This run uses the IHP SG13G2 PDK with a modified .lib file. The gates' delay, capacitance and power values were changed, so the results differ from those of the original IHP SG13G2. The other PDK files (.lef, .gds, wire RC) are unchanged.

**config.mk**
```make
export PLATFORM = ihp-sg13g2
export DESIGN_NAME = ram_fifo_ctrl
export DESIGN_NICKNAME = d
export VERILOG_FILES = /design/src/rtl/ram_fifo_ctrl.sv
export SDC_FILE = /design/constraint.sdc
export NUM_CORES = 1
export LEC_CHECK = 0
export ABC_AREA = 1
export BUFFER_PORTS_ARGS = -buffer_cell sg13g2_buf_2
export CORE_MARGIN = 20
export CORE_UTILIZATION = 25
export CTS_CLUSTER_DIAMETER = 150
export CTS_CLUSTER_SIZE = 6
export DETAILED_ROUTE_END_ITERATION = 8
export GPL_ROUTABILITY_DRIVEN = 0
export GPL_TIMING_DRIVEN = 0
export HOLD_SLACK_MARGIN = 0.03
export LIB_FILES = /design/modified/sg13g2_stdcell_typ_1p20V_25C.lib
export PLACE_DENSITY = 0.53
export SLEW_MARGIN = 20
export SYNTH_ARGS = -nofsm -noshare
export SYNTH_HDL_FRONTEND = slang
export SYNTH_SLANG_ARGS = --single-unit
```
**constraint.sdc**
```tcl
create_clock -name clk -period 2.1 [get_ports clk]
set_input_delay 0.42 -clock clk [delete_from_list [all_inputs] [get_ports clk]]
set_output_delay 0.42 -clock clk [all_outputs]
set_load 0.05 [all_outputs]
```
**src/rtl/ram_fifo_ctrl.sv**
```systemverilog
// Streaming FIFO controller in front of a single-port 1K x 16 RAM.
// Pushes become circular-buffer writes; reads are prefetched into a 4-entry output buffer.
module ram_fifo_ctrl #(
  parameter int DATA_W = 16,
  parameter int ADDR_W = 10,
  parameter int DEPTH  = 1 << ADDR_W
) (
  input  logic              clk,
  input  logic              rst_n,
  input  logic              s_valid,
  output logic              s_ready,
  input  logic [DATA_W-1:0] s_data,
  output logic              m_valid,
  input  logic              m_ready,
  output logic [DATA_W-1:0] m_data,
  output logic [ADDR_W-1:0] ram_addr,
  output logic [DATA_W-1:0] ram_in,
  output logic              ram_wr,
  output logic              ram_rd,
  input  logic [DATA_W-1:0] ram_out,
  output logic [ADDR_W+1:0] count,
  output logic              full,
  output logic              empty
);

  localparam int CNT_W  = ADDR_W + 1;
  localparam int OBUF_N = 4;

  logic [ADDR_W-1:0] wr_ptr_reg, wr_ptr_next;
  logic [ADDR_W-1:0] rd_ptr_reg, rd_ptr_next;
  logic [CNT_W-1:0]  ram_count_reg, ram_count_next;
  logic [1:0]        inflight_reg, inflight_next;
  logic [2:0]        obuf_count_reg, obuf_count_next;
  logic [1:0]        obuf_head_reg, obuf_head_next;
  logic [1:0]        obuf_tail_reg, obuf_tail_next;
  logic              last_was_read_reg, last_was_read_next;
  logic [DATA_W-1:0] obuf_reg [OBUF_N];

  logic [ADDR_W-1:0] ram_addr_reg, ram_addr_next;
  logic [DATA_W-1:0] ram_in_reg, ram_in_next;
  logic              ram_wr_reg, ram_wr_next;
  logic              ram_rd_reg, ram_rd_next;
  // RAM_OUT becomes valid the cycle after RD was presented; this flag marks that cycle.
  logic              capture_reg;

  logic       rd_req;
  logic       wr_grant;
  logic       rd_grant;
  logic       pop;
  logic [3:0] pending;

  function automatic logic [ADDR_W-1:0] ptr_inc(input logic [ADDR_W-1:0] ptr);
    if (ptr == ADDR_W'(DEPTH - 1)) begin
      return '0;
    end
    return ptr + ADDR_W'(1);
  endfunction

  assign pending  = 4'(obuf_count_reg) + 4'(inflight_reg);
  assign rd_req   = (ram_count_reg != '0) && (pending < 4'd4);
  assign full     = (ram_count_reg == CNT_W'(DEPTH));
  // Writes yield to a pending read unless the previous grant already went to a read.
  assign s_ready  = rst_n && !full && (!rd_req || last_was_read_reg);
  assign wr_grant = s_valid && s_ready;
  assign rd_grant = rd_req && !wr_grant;

  assign m_valid  = (obuf_count_reg != '0);
  assign pop      = m_valid && m_ready;
  assign m_data   = obuf_reg[obuf_head_reg];

  assign count    = (ADDR_W+2)'(ram_count_reg) + (ADDR_W+2)'(inflight_reg)
                  + (ADDR_W+2)'(obuf_count_reg);
  assign empty    = (count == '0);

  assign ram_addr = ram_addr_reg;
  assign ram_in   = ram_in_reg;
  assign ram_wr   = ram_wr_reg;
  assign ram_rd   = ram_rd_reg;

  always_comb begin
    wr_ptr_next        = wr_ptr_reg;
    rd_ptr_next        = rd_ptr_reg;
    ram_count_next     = ram_count_reg;
    last_was_read_next = last_was_read_reg;
    ram_addr_next      = ram_addr_reg;
    ram_in_next        = ram_in_reg;
    ram_wr_next        = 1'b0;
    ram_rd_next        = 1'b0;

    if (wr_grant) begin
      ram_addr_next      = wr_ptr_reg;
      ram_in_next        = s_data;
      ram_wr_next        = 1'b1;
      wr_ptr_next        = ptr_inc(wr_ptr_reg);
      ram_count_next     = ram_count_reg + CNT_W'(1);
      last_was_read_next = 1'b0;
    end else if (rd_grant) begin
      ram_addr_next      = rd_ptr_reg;
      ram_rd_next        = 1'b1;
      rd_ptr_next        = ptr_inc(rd_ptr_reg);
      ram_count_next     = ram_count_reg - CNT_W'(1);
      last_was_read_next = 1'b1;
    end
  end

  always_comb begin
    inflight_next   = inflight_reg + 2'(rd_grant) - 2'(capture_reg);
    obuf_count_next = obuf_count_reg + 3'(capture_reg) - 3'(pop);
    obuf_head_next  = pop ? obuf_head_reg + 2'd1 : obuf_head_reg;
    obuf_tail_next  = capture_reg ? obuf_tail_reg + 2'd1 : obuf_tail_reg;
  end

  always_ff @(posedge clk or negedge rst_n) begin
    if (!rst_n) begin
      wr_ptr_reg        <= '0;
      rd_ptr_reg        <= '0;
      ram_count_reg     <= '0;
      inflight_reg      <= '0;
      obuf_count_reg    <= '0;
      obuf_head_reg     <= '0;
      obuf_tail_reg     <= '0;
      last_was_read_reg <= 1'b0;
      ram_addr_reg      <= '0;
      ram_in_reg        <= '0;
      ram_wr_reg        <= 1'b0;
      ram_rd_reg        <= 1'b0;
      capture_reg       <= 1'b0;
    end else begin
      wr_ptr_reg        <= wr_ptr_next;
      rd_ptr_reg        <= rd_ptr_next;
      ram_count_reg     <= ram_count_next;
      inflight_reg      <= inflight_next;
      obuf_count_reg    <= obuf_count_next;
      obuf_head_reg     <= obuf_head_next;
      obuf_tail_reg     <= obuf_tail_next;
      last_was_read_reg <= last_was_read_next;
      ram_addr_reg      <= ram_addr_next;
      ram_in_reg        <= ram_in_next;
      ram_wr_reg        <= ram_wr_next;
      ram_rd_reg        <= ram_rd_next;
      capture_reg       <= ram_rd_reg;
    end
  end

  // Output buffer entries; space is guaranteed because reads are only issued when it exists.
  for (genvar gi = 0; gi < OBUF_N; gi++) begin : g_obuf
    always_ff @(posedge clk or negedge rst_n) begin
      if (!rst_n) begin
        obuf_reg[gi] <= '0;
      end else if (capture_reg && (obuf_tail_reg == 2'(gi))) begin
        obuf_reg[gi] <= ram_out;
      end
    end
  end

endmodule
```
**ihp-sg13g2_excerpts/config.mk**
```make
# From ihp-sg13g2/config.mk (excerpt)
# The design's config.mk overrides what is set with ?=.
export DONT_USE_CELLS += \
sg13g2_lgcp_1 \
sg13g2_sighold \
sg13g2_slgcp_1 \
sg13g2_dfrbp_2
export CORE_MARGIN ?= 17.5
export PLACE_DENSITY ?= 0.65
export MIN_ROUTING_LAYER    ?= Metal2
export MAX_ROUTING_LAYER    ?= Metal5
```
**ihp-sg13g2_excerpts/tech.lef**
```lef
# From ihp-sg13g2/lef/sg13g2_tech.lef (excerpt)
LAYER Metal2
  TYPE ROUTING ;
  DIRECTION VERTICAL ;
  PITCH 0.48 ;
  WIDTH 0.20 ;
END Metal2
LAYER Metal3
  TYPE ROUTING ;
  DIRECTION HORIZONTAL ;
  PITCH 0.42 ;
  WIDTH 0.20 ;
END Metal3
LAYER Metal4
  TYPE ROUTING ;
  DIRECTION VERTICAL ;
  PITCH 0.48 ;
  WIDTH 0.20 ;
END Metal4
LAYER Metal5
  TYPE ROUTING ;
  DIRECTION HORIZONTAL ;
  PITCH 0.42 ;
  WIDTH 0.20 ;
END Metal5
# From ihp-sg13g2/lef/sg13g2_stdcell.lef (excerpt)
SITE CoreSite
  CLASS CORE ;
  SIZE 0.48 BY 3.78 ;
END CoreSite
```
**ihp-sg13g2_excerpts/setRC.tcl**
```tcl
# From ihp-sg13g2/setRC.tcl (excerpt)
# kohm/um and pF/um, for estimates until the routed wires are extracted.
set_layer_rc -layer Metal2 -resistance 2.53519E-03 -capacitance 1.69121E-04
set_layer_rc -layer Metal3 -resistance 1.54329E-03 -capacitance 1.82832E-04
set_layer_rc -layer Metal4 -resistance 6.31424E-04 -capacitance 1.66454E-04
set_layer_rc -layer Metal5 -resistance 6.84051E-04 -capacitance 8.57431E-05
set_wire_rc -signal -resistance 2.07259E-03 -capacitance 1.73072E-04
set_wire_rc -clock -resistance 2.48603E-03 -capacitance 1.44812E-04
```
**ihp-sg13g2_excerpts/modified/cells.lib**
```liberty
/* modified .lib: these are not the original PDK's values */
/* An excerpt, not the whole library; the values are the modified ones that the flow read. Cells:
   for some kinds of gate, the type with the most instances after synthesis of the first run. Some
   cells of the worst setup path after synthesis of the first run are included. Some of that path's
   arcs have their delay table, with only the index points near the path's slews and loads. Of an
   arc's conditions, only those that set its delay on the path are kept. Further tables are
   examples, with their first few index points only. Other cells, attributes and tables are omitted.
   */
/* /design/modified/sg13g2_stdcell_typ_1p20V_25C.lib (modified) */
library (sg13g2_stdcell_typ_1p20V_25C) {
  delay_model : table_lookup;
  capacitive_load_unit (1,pf);
  leakage_power_unit : "1pW";
  time_unit : "1ns";
  voltage_unit : "1V";
  nom_voltage : 1.2;
  power_lut_template (POWER_7x7ds1) {
    variable_1 : input_transition_time;
    variable_2 : total_output_net_capacitance;
  }
  lu_table_template (TIMING_DELAY_7x7ds1) {
    variable_1 : input_net_transition;
    variable_2 : total_output_net_capacitance;
  }
  power_lut_template (passive_POWER_7x1ds1) {
    variable_1 : input_transition_time;
  }
  cell (sg13g2_a21oi_1) {
    area : 9.072;
    cell_leakage_power : 85.8578;
    pin (Y) {
      direction : "output";
      function : "!((A1*A2)+B1)";
      timing () {
        related_pin : "B1";
        timing_sense : negative_unate;
        timing_type : combinational;
        when : "(A1 * !A2)";
        cell_fall (TIMING_DELAY_7x7ds1) {
          index_1 ("0.0966, 0.174, 0.3294");
          index_2 ("0.001, 0.0234");
          values ( \
            "0.0506558, 0.138601", \
            "0.0639888, 0.178272", \
            "0.0811481, 0.237769" \
          );
        }
      }
      internal_power () {
        related_pin : "B1";
        rise_power (POWER_7x7ds1) {
          index_1 ("0.0186, 0.0966");
          index_2 ("0.001, 0.0234");
          values ( \
            "0.00240321, 0.0028827", \
            "0.00233951, 0.00261601" \
          );
        }
      }
    }
    pin (A1) {
      direction : "input";
      capacitance : 0.00325503;
      rise_capacitance : 0.00322479;
      fall_capacitance : 0.00328527;
    }
    pin (A2) {
      direction : "input";
      capacitance : 0.00329345;
      rise_capacitance : 0.00334349;
      fall_capacitance : 0.00324341;
    }
    pin (B1) {
      direction : "input";
      capacitance : 0.00310855;
      rise_capacitance : 0.0031847;
      fall_capacitance : 0.00303241;
    }
  }
  cell (sg13g2_and3_1) {
    area : 12.7008;
    cell_leakage_power : 74.7976;
    pin (X) {
      direction : "output";
      function : "(A*B*C)";
      timing () {
        related_pin : "A";
        timing_sense : positive_unate;
        timing_type : combinational;
        cell_rise (TIMING_DELAY_7x7ds1) {
          index_1 ("0.0186, 0.0966, 0.174");
          index_2 ("0.001, 0.0234, 0.039");
          values ( \
            "0.124962, 0.230056, 0.291165", \
            "0.169163, 0.274967, 0.336476", \
            "0.20134, 0.309278, 0.370817" \
          );
        }
      }
    }
    pin (A) {
      direction : "input";
      capacitance : 0.00281465;
      rise_capacitance : 0.00280675;
      fall_capacitance : 0.00282254;
    }
    pin (B) {
      direction : "input";
      capacitance : 0.002791;
      rise_capacitance : 0.00283775;
      fall_capacitance : 0.00274424;
    }
    pin (C) {
      direction : "input";
      capacitance : 0.00279995;
      rise_capacitance : 0.00286004;
      fall_capacitance : 0.00273987;
    }
  }
  cell (sg13g2_buf_1) {
    area : 7.2576;
    cell_leakage_power : 50.7458;
    pin (X) {
      direction : "output";
      function : "A";
      timing () {
        related_pin : "A";
        timing_sense : positive_unate;
        timing_type : combinational;
        cell_rise (TIMING_DELAY_7x7ds1) {
          index_1 ("0.0186, 0.0966, 0.174");
          index_2 ("0.001, 0.0234, 0.039");
          values ( \
            "0.0442338, 0.10263, 0.141413", \
            "0.0738471, 0.132813, 0.171659", \
            "0.0923713, 0.151993, 0.190765" \
          );
        }
      }
    }
    pin (A) {
      direction : "input";
      capacitance : 0.00239919;
      rise_capacitance : 0.00243029;
      fall_capacitance : 0.00236809;
    }
  }
  cell (sg13g2_dfrbpq_1) {
    area : 48.9888;
    cell_leakage_power : 209.312;
    pin (Q) {
      direction : "output";
      function : "IQ";
      timing () {
        related_pin : "CLK";
        timing_sense : non_unate;
        timing_type : rising_edge;
        cell_fall (TIMING_DELAY_7x7ds1) {
          index_1 ("0.0186, 0.0966, 0.174");
          index_2 ("0.001, 0.0234");
          values ( \
            "0.165085, 0.223756", \
            "0.205327, 0.264133", \
            "0.232379, 0.291154" \
          );
        }
      }
    }
    pin (CLK) {
      direction : "input";
      capacitance : 0.00304665;
      rise_capacitance : 0.00326629;
      fall_capacitance : 0.0027904;
      internal_power () {
        rise_power (passive_POWER_7x1ds1) {
          index_1 ("0.0186, 0.0966");
          values ( \
            "0.00872697, 0.0084218" \
          );
        }
      }
    }
    pin (D) {
      direction : "input";
      capacitance : 0.00156158;
      rise_capacitance : 0.00155048;
      fall_capacitance : 0.00157269;
    }
    pin (RESET_B) {
      direction : "input";
      capacitance : 0.00559533;
      rise_capacitance : 0.00560625;
      fall_capacitance : 0.00558622;
    }
    ff (IQ,IQN) {
      clear : "RESET_B'";
      clocked_on : "CLK";
      next_state : "D";
    }
  }
  cell (sg13g2_inv_1) {
    area : 5.4432;
    cell_leakage_power : 52.2927;
    pin (Y) {
      direction : "output";
      function : "!(A)";
      timing () {
        related_pin : "A";
        timing_sense : negative_unate;
        timing_type : combinational;
        cell_rise (TIMING_DELAY_7x7ds1) {
          index_1 ("0.0186, 0.0966");
          index_2 ("0.001, 0.0234");
          values ( \
            "0.0191252, 0.0789541", \
            "0.0370451, 0.118462" \
          );
        }
      }
    }
    pin (A) {
      direction : "input";
      capacitance : 0.0029248;
      rise_capacitance : 0.00297758;
      fall_capacitance : 0.00287202;
    }
  }
  cell (sg13g2_mux2_1) {
    area : 18.144;
    cell_leakage_power : 182.291;
    pin (X) {
      direction : "output";
      function : "(!S*A0)+(S*A1)";
      timing () {
        related_pin : "A0";
        timing_sense : positive_unate;
        timing_type : combinational;
        cell_rise (TIMING_DELAY_7x7ds1) {
          index_1 ("0.0186, 0.0966");
          index_2 ("0.001, 0.0234, 0.039");
          values ( \
            "0.0847611, 0.160528, 0.208152", \
            "0.122863, 0.198986, 0.246714" \
          );
        }
      }
    }
    pin (A0) {
      direction : "input";
      capacitance : 0.00316983;
      rise_capacitance : 0.00321823;
      fall_capacitance : 0.00312141;
    }
    pin (A1) {
      direction : "input";
      capacitance : 0.00328846;
      rise_capacitance : 0.00333667;
      fall_capacitance : 0.00324024;
    }
    pin (S) {
      direction : "input";
      capacitance : 0.00575735;
      rise_capacitance : 0.00581011;
      fall_capacitance : 0.00570459;
    }
  }
  cell (sg13g2_nand2_1) {
    area : 7.2576;
    cell_leakage_power : 47.9349;
    pin (Y) {
      direction : "output";
      function : "!(A*B)";
    }
    pin (A) {
      direction : "input";
      capacitance : 0.00294365;
      rise_capacitance : 0.00298619;
      fall_capacitance : 0.0029011;
    }
    pin (B) {
      direction : "input";
      capacitance : 0.00303768;
      rise_capacitance : 0.00315795;
      fall_capacitance : 0.0029174;
    }
  }
  cell (sg13g2_nand2b_1) {
    area : 9.072;
    pin (Y) {
      direction : "output";
      function : "!(!A_N*B)";
      timing () {
        related_pin : "A_N";
        timing_sense : positive_unate;
        timing_type : combinational;
        cell_fall (TIMING_DELAY_7x7ds1) {
          index_1 ("0.174, 0.3294, 0.6408");
          index_2 ("0.001, 0.0234, 0.039");
          values ( \
            "0.178002, 0.328237, 0.427802", \
            "0.221109, 0.37304, 0.472986", \
            "0.278217, 0.434897, 0.534084" \
          );
        }
      }
    }
    pin (A_N) {
      direction : "input";
      capacitance : 0.00228702;
      rise_capacitance : 0.00231754;
      fall_capacitance : 0.00225651;
    }
    pin (B) {
      direction : "input";
      capacitance : 0.00308588;
      rise_capacitance : 0.00320658;
      fall_capacitance : 0.00296518;
    }
  }
  cell (sg13g2_nor2_1) {
    area : 7.2576;
    cell_leakage_power : 65.5096;
    pin (Y) {
      direction : "output";
      function : "!(A+B)";
      internal_power () {
        related_pin : "B";
        rise_power (POWER_7x7ds1) {
          index_1 ("0.0186, 0.0966, 0.174");
          index_2 ("0.001, 0.0234");
          values ( \
            "0.00193233, 0.00229375", \
            "0.00186016, 0.00207464", \
            "0.00199346, 0.0020555" \
          );
        }
      }
    }
    pin (A) {
      direction : "input";
      capacitance : 0.00316231;
      rise_capacitance : 0.00313267;
      fall_capacitance : 0.00319195;
    }
    pin (B) {
      direction : "input";
      capacitance : 0.00303582;
      rise_capacitance : 0.00311248;
      fall_capacitance : 0.00295915;
    }
  }
  cell (sg13g2_nor2b_2) {
    area : 12.7008;
    pin (Y) {
      direction : "output";
      function : "!(A+!B_N)";
      timing () {
        related_pin : "A";
        timing_sense : negative_unate;
        timing_type : combinational;
        cell_rise (TIMING_DELAY_7x7ds1) {
          index_1 ("0.0966, 0.174, 0.3294");
          index_2 ("0.001, 0.0468, 0.078");
          values ( \
            "0.0564358, 0.222467, 0.321813", \
            "0.0678735, 0.259404, 0.360166", \
            "0.0837665, 0.32303, 0.434316" \
          );
        }
      }
    }
    pin (A) {
      direction : "input";
      capacitance : 0.00589852;
      rise_capacitance : 0.0060611;
      fall_capacitance : 0.00573594;
    }
    pin (B_N) {
      direction : "input";
      capacitance : 0.00278769;
      rise_capacitance : 0.00283402;
      fall_capacitance : 0.00274136;
    }
  }
  cell (sg13g2_o21ai_1) {
    area : 9.072;
    cell_leakage_power : 51.9224;
    pin (Y) {
      direction : "output";
      function : "!((A1+A2)*B1)";
      timing () {
        related_pin : "B1";
        timing_sense : negative_unate;
        timing_type : combinational;
        when : "(!A1 * A2)";
        cell_fall (TIMING_DELAY_7x7ds1) {
          index_1 ("0.0186, 0.0966");
          index_2 ("0.001, 0.0234");
          values ( \
            "0.0363337, 0.149251", \
            "0.0610693, 0.196237" \
          );
        }
      }
    }
    pin (A1) {
      direction : "input";
      capacitance : 0.00367499;
      rise_capacitance : 0.00377596;
      fall_capacitance : 0.00357402;
    }
    pin (A2) {
      direction : "input";
      capacitance : 0.00364125;
      rise_capacitance : 0.00384502;
      fall_capacitance : 0.00343749;
    }
    pin (B1) {
      direction : "input";
      capacitance : 0.0034985;
      rise_capacitance : 0.00359659;
      fall_capacitance : 0.00340041;
    }
  }
  cell (sg13g2_or4_1) {
    area : 14.5152;
    cell_leakage_power : 80.6709;
    pin (X) {
      direction : "output";
      function : "(A+B+C+D)";
      timing () {
        related_pin : "A";
        timing_sense : positive_unate;
        timing_type : combinational;
        cell_rise (TIMING_DELAY_7x7ds1) {
          index_1 ("0.0186, 0.0966, 0.174");
          index_2 ("0.001, 0.0234, 0.039");
          values ( \
            "0.09457, 0.192067, 0.253926", \
            "0.154882, 0.252165, 0.314045", \
            "0.196559, 0.295571, 0.357225" \
          );
        }
      }
    }
    pin (A) {
      direction : "input";
      capacitance : 0.00230319;
      rise_capacitance : 0.00231491;
      fall_capacitance : 0.00229147;
    }
    pin (B) {
      direction : "input";
      capacitance : 0.00222246;
      rise_capacitance : 0.0022537;
      fall_capacitance : 0.00219123;
    }
    pin (C) {
      direction : "input";
      capacitance : 0.00219331;
      rise_capacitance : 0.00223868;
      fall_capacitance : 0.00214794;
    }
    pin (D) {
      direction : "input";
      capacitance : 0.00212024;
      rise_capacitance : 0.00221305;
      fall_capacitance : 0.00202743;
    }
  }
  cell (sg13g2_xnor2_1) {
    area : 14.5152;
    cell_leakage_power : 77.9068;
    pin (Y) {
      direction : "output";
      function : "!(A^B)";
      timing () {
        related_pin : "B";
        timing_sense : positive_unate;
        timing_type : combinational;
        when : "A";
        cell_fall (TIMING_DELAY_7x7ds1) {
          index_1 ("0.0186, 0.0966, 0.174");
          index_2 ("0.0234, 0.039, 0.0648");
          values ( \
            "0.207251, 0.288051, 0.422697", \
            "0.250979, 0.332058, 0.466573", \
            "0.278851, 0.359903, 0.494488" \
          );
        }
      }
    }
    pin (A) {
      direction : "input";
      capacitance : 0.00635262;
      rise_capacitance : 0.00639013;
      fall_capacitance : 0.00631512;
    }
    pin (B) {
      direction : "input";
      capacitance : 0.00574979;
      rise_capacitance : 0.00577386;
      fall_capacitance : 0.00572572;
    }
  }
}
```
The following results are with the modified .lib, not the original.
After elaboration in Yosys (flattened, before gate mapping)

Cells that the tools add are included.

$add $sub $neg: 13
Order comparisons: 2
Eq/ne operators: 6
Multiplexer cells: 21
Bitwise gates (word level): 2
Reduce and logical (&&, ||, !) cells: 20

Operator list:

| operator                                           | count |
|---|---|
| two-way mux 10 bit                                 | 6 |
| binary-select mux 16 bit (select 2 bit)            | 1 |
| two-way mux 16 bit                                 | 2 |
| two-way mux 11 bit                                 | 2 |
| adder 10 x 1 -> 10 bit, second input constant      | 2 |
| equality test 10 bit, second input constant        | 2 |
| adder 11 x 2 -> 12 bit                             | 1 |
| adder 12 x 3 -> 12 bit                             | 1 |
| zero test 12 bit                                   | 1 |
| adder 11 x 1 -> 11 bit, second input constant      | 1 |
| equality test 11 bit, second input constant        | 1 |
| nonzero test 11 bit                                | 1 |
| subtractor 11 x 1 -> 11 bit, second input constant | 1 |
| logical AND 1 bit                                  | 10 |
| two-way mux 1 bit                                  | 10 |
| adder 2 x 1 -> 2 bit, second input constant        | 2 |
| adder 3 x 2 -> 4 bit                               | 1 |
| equality test 2 bit, second input constant         | 2 |
| < comparator 4 x 3 -> 1 bit, second input constant | 1 |
| adder 3 x 1 -> 3 bit                               | 1 |
| >= comparator 3 bit, second input constant         | 1 |
| zero test 1 bit                                    | 3 |
| NOT 2 -> 3 bit                                     | 1 |
| nonzero test 3 bit                                 | 1 |
| other kinds (9)                                    | 9 |

Flip-flop bits (word level): 134
Bits of input ports: 36
Output and inout bits: 60
Logic and storage cells: 81

Longest topological paths before layout

Gate-level depths: netlist of the first run.

Depth in word-level cells: 12
Mapped depth: 21
Mapped depth without buffers: 19

Worst setup path after synthesis of the first run

OpenSTA, ideal clock, no wires.

Path type: flip-flop to output port
Start: register obuf_count_reg[1]
End: output empty
Arrival time: 2707 ps
Data required time: 1680 ps
Slack: -1027 ps
Stages on the path, launching flop included: 16
Buffers on the path: 0
Cells stage by stage: dfrbpq_1 inv_1 nor2b_2 o21ai_1 a21oi_1 inv_1 o21ai_1 nor2_2 a21oi_1 nor2b_2 nor2_2 nor3_2 nand2_2 xnor2_1 nand2b_1 nor4_1

Cells in the longest elaborated chain, start to end: 2

RTL lines:

| element                  | line | text |
|---|---|---|
| start: declaration       | 33   | `logic [2:0] obuf_count_reg, obuf_count_next;` |
| start signal: assignment | 133  | `obuf_count_reg <= obuf_count_next;` |
| adder 12 x 3 -> 12 bit   | 72   | `+ (ADDR_W+2)'(obuf_count_reg);` |
| net count[7]             | 21   | `output logic [ADDR_W+1:0] count,` |
| zero test 12 bit         | 73   | `assign empty = (count == '0);` |
| end: declaration         | 23   | `output logic empty` |

The timed path passes the listed nets, and every way through them passes these cells.

Worst setup path in the final report of the first run

Start: register inflight_reg[1]
End: output empty

Cells in the longest elaborated chain, start to end: 3

RTL lines:

| element                  | line | text |
|---|---|---|
| start: declaration       | 32   | `logic [1:0] inflight_reg, inflight_next;` |
| start signal: assignment | 132  | `inflight_reg <= inflight_next;` |
| adder 11 x 2 -> 12 bit   | 71   | `assign count = (ADDR_W+2)'(ram_count_reg) + (ADDR_W+2)'(inflight_reg)` |
| adder 12 x 3 -> 12 bit   | 72   |  |
| zero test 12 bit         | 73   |  |

No other way between the ends.

Cells and area after synthesis of the first run, for the excerpt's cell types

Instances and area:

| cell                          | count | total area (µm²) |
|---|---|---|
| nor2_1                        | 136   | 987.0 |
| dfrbpq_1                      | 134   | 6564.5 |
| a21oi_1                       | 115   | 1043.3 |
| inv_1                         | 91    | 495.3 |
| nand2_1                       | 49    | 355.6 |
| xnor2_1                       | 40    | 580.6 |
| buf_1                         | 28    | 203.2 |
| mux2_1                        | 16    | 290.3 |
| o21ai_1                       | 14    | 127.0 |
| nor2b_2                       | 5     | 63.5 |
| nand2b_1                      | 5     | 45.4 |
| or4_1                         | 1     | 14.5 |
| and3_1                        | 1     | 12.7 |
| types not in the excerpt (17) | 106   | 1265.5 |
| all cells                     | 741   | 12048.4 |

Slew, load and delay along the worst setup path after synthesis of the first run

OpenSTA, ideal clock, no wires.

Path type: flip-flop to output port
Launch clock arrival: 0.0000 ns

Arcs:

| cell     | pins     | edges        | slew at the input (ns) | fanout | output load (pF) | cell delay (ns) | output arrival (ns) |
|---|---|---|---|---|---|---|---|
| dfrbpq_1 | CLK -> Q | rise -> fall | 0.0000                 | 5      | 0.0187           | 0.2019          | 0.2019 |
| inv_1    | A -> Y   | fall -> rise | 0.0699                 | 2      | 0.0124           | 0.0688          | 0.2707 |
| nor2b_2  | A -> Y   | rise -> fall | 0.0616                 | 3      | 0.0096           | 0.0485          | 0.3192 |
| o21ai_1  | A2 -> Y  | fall -> rise | 0.0368                 | 3      | 0.0121           | 0.1715          | 0.4907 |
| a21oi_1  | B1 -> Y  | rise -> fall | 0.1854                 | 1      | 0.0029           | 0.0751          | 0.5657 |
| inv_1    | A -> Y   | fall -> rise | 0.0671                 | 1      | 0.0036           | 0.0388          | 0.6045 |
| o21ai_1  | B1 -> Y  | rise -> fall | 0.0305                 | 2      | 0.0114           | 0.0940          | 0.6985 |
| nor2_2   | B -> Y   | fall -> rise | 0.1078                 | 2      | 0.0091           | 0.0920          | 0.7905 |
| a21oi_1  | A1 -> Y  | rise -> fall | 0.0770                 | 2      | 0.0115           | 0.1266          | 0.9171 |
| nor2b_2  | A -> Y   | fall -> rise | 0.1154                 | 1      | 0.0060           | 0.0780          | 0.9950 |
| nor2_2   | B -> Y   | rise -> fall | 0.0657                 | 3      | 0.0143           | 0.0606          | 1.0556 |
| nor3_2   | C -> Y   | fall -> rise | 0.0690                 | 2      | 0.0116           | 0.1211          | 1.1767 |
| nand2_2  | A -> Y   | rise -> fall | 0.1256                 | 3      | 0.0143           | 0.1409          | 1.3176 |
| xnor2_1  | B -> Y   | fall -> fall | 0.1101                 | 2      | 0.0523           | 0.4060          | 1.7236 |
| nand2b_1 | A_N -> Y | fall -> fall | 0.3956                 | 1      | 0.0028           | 0.2459          | 1.9695 |
| nor4_1   | D -> Y   | fall -> rise | 0.0696                 | 1      | 0.0500           | 0.7378          | 2.7073 |

Arrival time: 2.7073 ns
Data required time: 1.6800 ns
Slack: -1.0273 ns

The following results are with the modified .lib, not the original.
==> results of run 1 <==
[final cells by class]
class                      count  area (um^2)
buffer                        35        368.3
clock buffer                  52         1526
inverter                      95        542.5
timing repair buffer         200         1858
clock inverter                 6        32.66
sequential                   134         6579
multi-input combinational    477         4727
fill                        3106        31630
[layer usage]
layer | wire length (um) | GRT usage (%)
Metal3 | 13020 | 9.396
Metal5 | 0 | 0
Metal2 | 14570 | 12.61
Metal4 | 200 | 0
[logic make-up (layout without fill, tap and decap cells)]
| group | after synthesis | count (layout) |
|---|---|---|
| xor gates and xnor gates | 49 | 49 |
| DFF | 134 | 134 |
| buffers and inverters | 130 | 388 |
| AOI/OAI and AO/OA | 156 | 156 |
| muxes | 16 | 16 |
| and+or+nand+nor | 256 | 256 |
[power breakdown]
group	internal (uW)	switching (uW)
Combinational	1900	3670
Sequential	3910	476
Clock	2050	1010
[what timing repair did]
| action | in CTS | in global routing |
|---|---|---|
| endpoints found under the setup margin | 60 | 61 |
| setup buffers | 36 | 16 |
| hold endpoints to repair | 0 | 0 |
| pin swaps | 18 | 17 |
| gates resized for setup | 51 | 35 |
| cloned | 0 | 0 |
[cells in the final DEF, fill, tap and decap left out, types with 2 or more instances in the layout]
master | synthesis | routed
buf_8 | 4 | 48
nor2_1 | 136 | 124
buf_16 | 1 | 17
o21ai_1 | 14 | 14
mux2_1 | 16 | 16
dfrbpq_1 | 134 | 126
nand2_1 | 49 | 44
xnor2_1 | 40 | 40
inv_1 | 91 | 91
a21oi_2 | 0 | 4
buf_2 | 2 | 103
a22oi_1 | 26 | 26
nor4_2 | 0 | 2
xor2_1 | 9 | 9
nand2_2 | 4 | 9
buf_1 | 28 | 112
nor3_1 | 11 | 10
nand3_1 | 3 | 3
nor2b_1 | 16 | 11
inv_4 | 1 | 2
nor3_2 | 11 | 12
nand2b_1 | 5 | 5
inv_2 | 3 | 8
dfrbpq_2 | 0 | 8
buf_4 | 0 | 7
nor2b_2 | 5 | 10
nor2_2 | 9 | 21
a21oi_1 | 115 | 111
[metrics by stage]
stage	cells	TNS, ns
global placement	836	-117.64
floorplan	741	-1.646
global route	999	-8.115
CTS	984	-3.687
finish	999	-4.005
detailed placement	891	-33.62
[final timing paths]
path | slack (ns) | depth (start not counted) | endpoint | start
setup / recovery | -0.61 | 16 | empty | inflight_reg[1]
hold / removal | 0.22 | 0 | capture_reg | ram_rd
setup reg to reg | -0.17 | 21 | ram_count_reg[10] | inflight_reg[1]
hold reg to reg | 0.22 | 0 | capture_reg | ram_rd
max in group asynchronous | 0.94 | 5 | obuf_reg[37] | rst_n
min in group asynchronous | 0.60 | 3 | obuf_reg[50] | rst_n
[worst max-delay path, delay by kind of cell, from the launching register on]
kind | cells | cell delay, ns
compound gates | 4 | 0.36
xor+xnor | 1 | 0.16
buf+inv | 3 | 0.27
flops | 1 | 0.20
simple gates | 8 | 0.96
[synth_stat cells, types with 4 or more instances]
cell,n,share of area [%]
a21oi_1,115,8.7
a22oi_1,26,2.3
buf_1,28,1.7
buf_8,4,0.78
dfrbpq_1,134,54
inv_1,91,4.1
mux2_1,16,2.4
nand2_1,49,3.0
nand2_2,4,0.36
nand2b_1,5,0.38
nor2_1,136,8.2
nor2_2,9,0.81
nor2b_1,16,1.2
nor2b_2,5,0.53
nor3_1,11,0.83
nor3_2,11,1.5
o21ai_1,14,1.1
xnor2_1,40,4.8
xor2_1,9,1.1
==> results.toml, run 1 <==
[outcome]
outcome = "complete, but fails checks"
violations = "fanout limit, setup timing"

[setup_path]
max_stage_delay_ns = 0.20
cp_cell_sequence = "nor2b_2 -> o21ai_1 -> a21oi_1 -> inv_1 -> o21ai_1 -> nor2_2 -> buf_2 -> a21oi_2 -> nor2b_2 -> nor2_2 -> xnor2_1 -> nand3b_1 -> nor3_1 -> nand2b_1 -> nor4_2 -> buf_4"
start_kind = "register"
critPathSlowestCell = "dfrbpq_2"
worst-setup-path-type = "register to primary output"
crit_fanout = 3
cp.required_ns = 1.68
arrival_ns = 2.29
cp-end-kind = "primary output"

[die]
fp-row-count = 57
ios = 96
dieArea_um2 = 67360
start_util_pct = 25.49
taps = 0
fp.dieH_um = 259.5
die_w_um = 259.5
coreArea_um2 = 47260

[clock_tree]
clock_path_buffers = 3
cts_root_buffer = "buf_8"
cts_hold_buf = 0
path_clk_slew_ns = 0.02
clk_latency_ns = 0.33
cts.sinks = 134
cts_buffers = 49
h-tree-depth = 5
cts_tree = "built"

[power]
leakagePower_uw = 1.333
vdd.ir_drop.worst_mv = 20.87
powerDensity_nw_per_um2 = 832.8
power_uw = 13020

[timing]
final-max-slew-violation-count = 0
setup_ws_ns = -0.6078
relSlewSlack_pct = 80.36
hold_viol = 0
tightest_slew_ns = 0.4925
clock_skew_ns = 0.006024
hold_slack_ns = 0.2203
drv_fanout = 1
final-setup-viol-count = 14
fin_crit_ns = 2.708
rsz0062_at_grt = "true"
period_share_pct = 128.9
max_freq_ghz = 0.3693

[yosys]
yosysUniqueCellTypes = 30
synthSimpleGateAreaFrac_pct = 17.66
synth_compound_area_share_pct = 12.16
synth_comb_area_leader = "simple AND/OR/NAND/NOR gates"
ys.flop_type = "dfrbpq_1"
syn-num-nets = 777
ys_seq_area_share_pct = 54.48
synthXorXnorAreaFrac_pct = 5.903
yosys_warnings = 1
syn_area_um2 = 12050
synth_mux_area_share_pct = 2.409
ys_seq_elements = 134
syn_area_per_cell_um2 = 16.26
netlist_instances = 741

[detailed_routing]
drtAntennaViolNets = 0
drtIter0Drc = 232
viasPerCell = 5.691
route.detailed.drc = 0
first_pass_iters = 4
dr_total_vias = 5685
wl_per_cell_um = 27.82
drt-total-wl_mm = 27.79

[grt]
grt_usage_pct = 5.425
grt_pass1_wl_mm = 42.07
grt_antenna_before_repair = 0
grt.overflow.total = 0
grt_max_degree = 17
first_global_vias = 6107

[cells_and_area]
fin_area_um2 = 15630
num_antenna_cells = 0
fin_nets = 1028
drive_gt1_share_pct = 25.23
largest_reg_flops = 64
final_core_util_pct = 33.08
syn_to_final_growth_pct = 29.74

[placement]
io_buffers = 95
post_dp_cell_area_um2 = 13340
dp_hpwl_mm = 20.61
pre_cts_ws_ns = -0.9150

[hold_path]
hold_path.class = "register to register"

[flow_run]
maxCapViolations = 0
(Power assumes the default switching activity.)
==> run 2: changes to the inputs <==
--- a/config.mk
+++ b/config.mk
@@ -5,7 +5,6 @@
 export SDC_FILE = /design/constraint.sdc
 export NUM_CORES = 1
 export LEC_CHECK = 0
-export ABC_AREA = 1
 export BUFFER_PORTS_ARGS = -buffer_cell sg13g2_buf_2
 export CORE_MARGIN = 20
 export CORE_UTILIZATION = 25
@@ -17,6 +16,7 @@
 export HOLD_SLACK_MARGIN = 0.03
 export LIB_FILES = /design/modified/sg13g2_stdcell_typ_1p20V_25C.lib
 export PLACE_DENSITY = 0.53
+export SETUP_SLACK_MARGIN = 0.2
 export SLEW_MARGIN = 20
 export SYNTH_ARGS = -nofsm -noshare
 export SYNTH_HDL_FRONTEND = slang
The following results are with the modified .lib, not the original.
==> run 2 against run 1 <==
Net effect: the flow still finishes with violations (fanout limit, setup timing); die area down 4.2%; sequential power up 2%; non-clock buffer count up 23; hold slack worse by 0.0023 ns; worst setup slack better by 0.30 ns; via count down 16%; clock skew up 0.0060 ns; final area up 0.77%; critical path type unchanged; largest power group unchanged; highest routed layer unchanged.
==> results.toml, run 2 <==
[outcome]
outcome = "complete, but fails checks"
violations = "fanout limit, setup timing"

[timing]
finalSetupTns_ns = -2.753
fin_crit_ns = 2.412
max_freq_ghz = 0.4146
tightest_slew_ns = 0.2829
hold_viol = 0
period_share_pct = 114.9
rsz0062_at_grt = "true"
relSlewSlack_pct = 88.72
final-setup-viol-count = 11
hold_slack_ns = 0.2181
drv_fanout = 1
clock_skew_ns = 0.01207
final-max-slew-violation-count = 0
setup_ws_ns = -0.3121

[power]
leakagePower_uw = 1.237
vdd.ir_drop.worst_mv = 13.25
powerDensity_nw_per_um2 = 878.1

[cells_and_area]
multi_input_area_um2 = 4725
final_core_util_pct = 35.47
ff_latch_area_um2 = 6570
num_antenna_cells = 0
layout_common_cells = "131 x dfrbpq_1, 122 x buf_2, 89 x buf_1"
largest_reg_flops = 64
syn_to_final_growth_pct = 37.59
final_common_cell = "dfrbpq_1"
fin_nets = 818
drive_gt1_share_pct = 33.84
fillCellCount = 2724

[setup_path]
cp.required_ns = 1.68
critPathSlowestCell = "a221oi_1"
cp-end-kind = "primary output"
max_stage_delay_ns = 0.21
cp_cell_sequence = "buf_8 -> buf_16 -> xnor2_1 -> xnor2_1 -> buf_2 -> buf_8 -> nand3_1 -> a221oi_1 -> xor2_1 -> nor4_2 -> buf_4"
worst-setup-path-type = "register to primary output"
start_kind = "register"
crit_fanout = 4
arrival_ns = 1.99

[placement]
dp_hpwl_mm = 16.99
io_buffers = 95

[clock_tree]
cts_buffers = 49
cts_hold_buf = 0
cts.sinks = 134
cts_tree = "built"
path_clk_slew_ns = 0.02
cts_root_buffer = "buf_8"
clock_path_buffers = 3
clk_latency_ns = 0.34
h-tree-depth = 5

[die]
coreArea_um2 = 44410
ios = 96
fp-row-count = 55
die_w_um = 254
taps = 0
fp.dieH_um = 254
start_util_pct = 25.78
dieArea_um2 = 64520

[yosys]
ys.flop_type = "dfrbpq_1"
syn-num-nets = 545
ys_seq_elements = 134
yosysUniqueCellTypes = 29
syn_area_um2 = 11450
yosys_warnings = 1
ys_seq_area_share_pct = 57.34
synth_comb_area_leader = "multiplexers"
synth.area.top_cells = "dfrbpq_1 57%, mux2_1 13%, mux4_1 5.3%, xnor2_1 4.9%, nand2_1 2.5%"
netlist_instances = 509
synthXorXnorAreaFrac_pct = 7.100
synthDominantCellAreaShare_pct = 57.34
syn_area_per_cell_um2 = 22.49
synthSimpleGateAreaFrac_pct = 10.06
synth.most_common_cell = "dfrbpq_1"
yosysTopAreaCell = "dfrbpq_1"
synth_common_cells = "134 x dfrbpq_1, 82 x mux2_1, 39 x nand2_1, 39 x xnor2_1, 26 x buf_1"
synth_compound_area_share_pct = 4.260
synth_mux_area_share_pct = 18.32

[grt]
grt_antenna_before_repair = 0
grt.overflow.total = 0
first_global_vias = 5079
grt_max_degree = 17
grt_usage_pct = 4.958
grt_pass1_wl_mm = 36.23

[detailed_routing]
wl_per_cell_um = 31.19
drtIter0Drc = 163
drt-total-wl_mm = 24.51
viasPerCell = 6.056
first_pass_iters = 4
route.detailed.drc = 0
dr_total_vias = 4760
drtAntennaViolNets = 0

[hold_path]
hold_path.class = "register to register"

[flow_run]
maxCapViolations = 0
==> run 2: cell types whose count changed after synthesis, sizes merged, moves of 11 or more <==
cell	before	now
a22oi	26	9
a21oi	115	18
nand4	0	11
nor3	22	6
mux4	0	16
mux2	16	82
inv	95	9
nor2	145	11
nand2	53	39
==> run 2: layout make-up <==
| cell class | count | area share, % |
|---|---|---|
| flip-flops and latches | 134 | 41.71 |
| multi-input cells | 330 | 29.99 |
| repair buffers | 222 | 15.33 |
| clock buffers | 49 | 9.549 |
| plain buffers | 36 | 2.856 |
| inverters | 9 | 0.3571 |
| clock inverters | 6 | 0.2073 |
==> run 2: cells by family (layout without fill, tap and decap cells) <==
logic type / after synthesis / in the layout
buffers and inverters: 45 / 322
DFF: 134 / 134
muxes: 98 / 98
and+or+nand+nor: 126 / 126
xor gates and xnor gates: 56 / 56
AOI/OAI and AO/OA: 50 / 50
==> run 2: timing repair <==
item,4_1_cts,5_1_grt
setup endpoints to repair,84,67
gates resized for setup,73,96
hold endpoints to repair,0,0
pin swaps,26,34
setup buffers,54,28
==> run 2: final timing paths <==
check | to | depth (start not counted) | slack (ns) | startpoint
worst max-delay path | empty | 11 | -0.31 | obuf_count_reg[1]
worst min-delay path | capture_reg | 0 | 0.22 | ram_rd
worst max register to register | rd_ptr_reg[4] | 14 | 0.10 | ram_count_reg[2]
worst min register to register | capture_reg | 0 | 0.22 | ram_rd
max in group asynchronous | obuf_reg[36] | 5 | 1.02 | rst_n
min in group asynchronous | ram_addr[0] | 3 | 0.52 | rst_n
==> run 2: per-layer routing <==
layer   vias up  wire [um]  track usage (%)
Metal5        -          0                0
Metal4        0        347                0
Metal3       48      11680            8.670
Metal2     2232      12480            11.43
Metal1     2480          -                -
==> run 2: through the flow <==
stage	worst slack (ns)	instance area [um^2]	power, uW	std cells
finish	-0.3121	15750	13830	786
global route	-0.4488	15750	14540	786
CTS	-0.3005	14970	13180	758
detailed placement	-0.8026	12670	9341	649
global placement	-1.884	12340	9206	604
floorplan	-0.4514	11480	7832	509
==> run 2: critical path, delay by kind of cell (launching register included) <==
family / cells / cell delay, ns
AO/OA/AOI/OAI: 1 / 0.21
AND/OR/NAND/NOR: 2 / 0.32
buffers and inverters: 5 / 0.49
flip-flops: 1 / 0.20
XOR/XNOR: 3 / 0.44
==> run 2: report_power, final <==
group,switching [uW],internal (uW)
Combinational,3650,2670
Sequential,442,4040
Clock,991,2040
Total,5080,8750
==> run 3: changes to the inputs <==
--- a/config.mk
+++ b/config.mk
@@ -16,7 +16,9 @@
 export HOLD_SLACK_MARGIN = 0.03
 export LIB_FILES = /design/modified/sg13g2_stdcell_typ_1p20V_25C.lib
 export PLACE_DENSITY = 0.53
+export REMOVE_ABC_BUFFERS = 1
 export SETUP_SLACK_MARGIN = 0.2
+export SKIP_CTS_REPAIR_TIMING = 1
 export SLEW_MARGIN = 20
 export SYNTH_ARGS = -nofsm -noshare
 export SYNTH_HDL_FRONTEND = slang
The following results are with the modified .lib, not the original.
==> run 3 against run 2 <==
Net effect: the run still ends with fanout limit, setup timing unresolved; first-iteration DRC count fell by 13%; clock skew rose by 0.0017 ns; utilization fell by 1.8 points; wire length fell by 2.4%; clock power barely moved; final cell count fell by 4.5%; worst setup slack improved by 0.018 ns; register-to-register slack got worse by 0.08 ns; largest cell class unchanged.
==> results.toml, run 3 (synthesis results as in run 2) <==
[die]
dieArea_um2 = 64520
ios = 96
die_w_um = 254
fp-row-count = 55
start_util_pct = 25.78
fp.dieH_um = 254
taps = 0
coreArea_um2 = 44410

[grt]
grt.overflow.total = 0
grt_usage_pct = 4.774
first_global_vias = 4772
grt_max_degree = 17
grt_antenna_before_repair = 0
grt_pass1_wl_mm = 34.60

[timing]
hold_viol = 0
setup_ws_ns = -0.2937
final-setup-viol-count = 10
max_freq_ghz = 0.4178
relSlewSlack_pct = 85.63
finalSetupTns_ns = -2.435
fin_crit_ns = 2.394
rsz0062_at_grt = "true"
clock_skew_ns = 0.01379
final-max-slew-violation-count = 0
drv_fanout = 1
period_share_pct = 114.0
tightest_slew_ns = 0.3604

[setup_path]
worst-setup-path-type = "register to primary output"
cp.required_ns = 1.68
start_kind = "register"
cp-end-kind = "primary output"
arrival_ns = 1.97
crit_fanout = 5

[power]
vdd.ir_drop.worst_mv = 11.20
powerDensity_nw_per_um2 = 861.9
leakagePower_uw = 1.259
power_uw = 12900

[cells_and_area]
fin_nets = 783
layout_common_cells = "120 x dfrbpq_1, 103 x buf_2, 93 x buf_1"
final_common_cell = "dfrbpq_1"
num_antenna_cells = 0
syn_to_final_growth_pct = 30.73
drive_gt1_share_pct = 29.69
largest_reg_flops = 64

[clock_tree]
cts_tree = "built"
cts_root_buffer = "buf_8"
h-tree-depth = 5
path_clk_slew_ns = 0.02
cts.sinks = 134
clk_latency_ns = 0.34
clock_path_buffers = 3
cts_buffers = 49

[detailed_routing]
first_pass_iters = 4
drt-total-wl_mm = 23.94
drtAntennaViolNets = 0
wl_per_cell_um = 31.87
route.detailed.drc = 0
drtIter0Drc = 142
dr_total_vias = 4604
viasPerCell = 6.130

[hold_path]
hold_path.class = "register to register"

[outcome]
outcome = "complete, but fails checks"
violations = "fanout limit, setup timing"

[flow_run]
maxCapViolations = 0

[placement]
io_buffers = 95
pre_cts_ws_ns = -1.017
dp_hpwl_mm = 16.92
[run 3: cell types whose count changed in the layout (fill, tap and decap cells not counted), moves of 4 or more]
cell / change
nor2b_1: +7
buf_1: +4
buf_8: -13
buf_16: -6
nor2b_2: -7
buf_2: -19
dfrbpq_1: -11
a21oi_2: -10
dfrbpq_2: +11
a21oi_1: +10
[run 3: critical path, stage by stage, from the launching register on]
cell and delay (ns):
dfrbpq_2 0.21, buf_8 0.07, xnor2_1 0.11, xnor2_1 0.15
buf_2 0.11, nand4_1 0.17, nand4_1 0.13, buf_2 0.12
buf_8 0.07, nand4_1 0.16, xnor2_1 0.18, buf_4 0.15
[run 3: final timing paths]
check | slack [ns] | endpoint | start | depth (start not counted)
max in group asynchronous | 0.96 | ram_in[0] | rst_n | 5
hold reg to reg | 0.25 | capture_reg | ram_rd | 0
hold / removal | 0.25 | capture_reg | ram_rd | 0
setup / recovery | -0.29 | count[7] | obuf_count_reg[1] | 11
setup reg to reg | 0.02 | last_was_read_reg | ram_count_reg[0] | 23
min in group asynchronous | 0.41 | wr_ptr_reg[4] | rst_n | 2
[run 3: final cells by class]
class | count | area [um^2]
Multi-Input combinational cell | 330 | 4656
Fill cell | 2769 | 29440
Inverter | 9 | 56.25
Clock inverter | 6 | 32.66
Sequential cell | 134 | 6590
Clock buffer | 49 | 1504
Timing Repair Buffer | 223 | 2128
[run 3: metal layers]
| layer | GRT usage, % | routed length (um) | vias up |
|---|---|---|---|
| Metal5 | 0 | 0 | - |
| Metal4 | 0 | 139 | 0 |
| Metal3 | 8.843 | 11940 | 31 |
| Metal2 | 10.37 | 11850 | 2166 |
| Metal1 | - | - | 2407 |
[run 3: through the flow]
step                instances  utilization (%)  instance area (um^2)  hold slack (ns)
finish                    751            33.70                 14970           0.2505
global route              751            33.70                 14970           0.2486
CTS                       681            31.49                 13980           0.2589
detailed placement        626            28.03                 12450           0.2660
global placement          568            27.08                 12030           0.2627
floorplan                 473                -                 11160           0.2980
[run 3: report_power, final]
part	internal, uW	switching [uW]
Sequential	4060	577
Clock	2040	1000
Combinational	1960	3270
Total	8050	4840
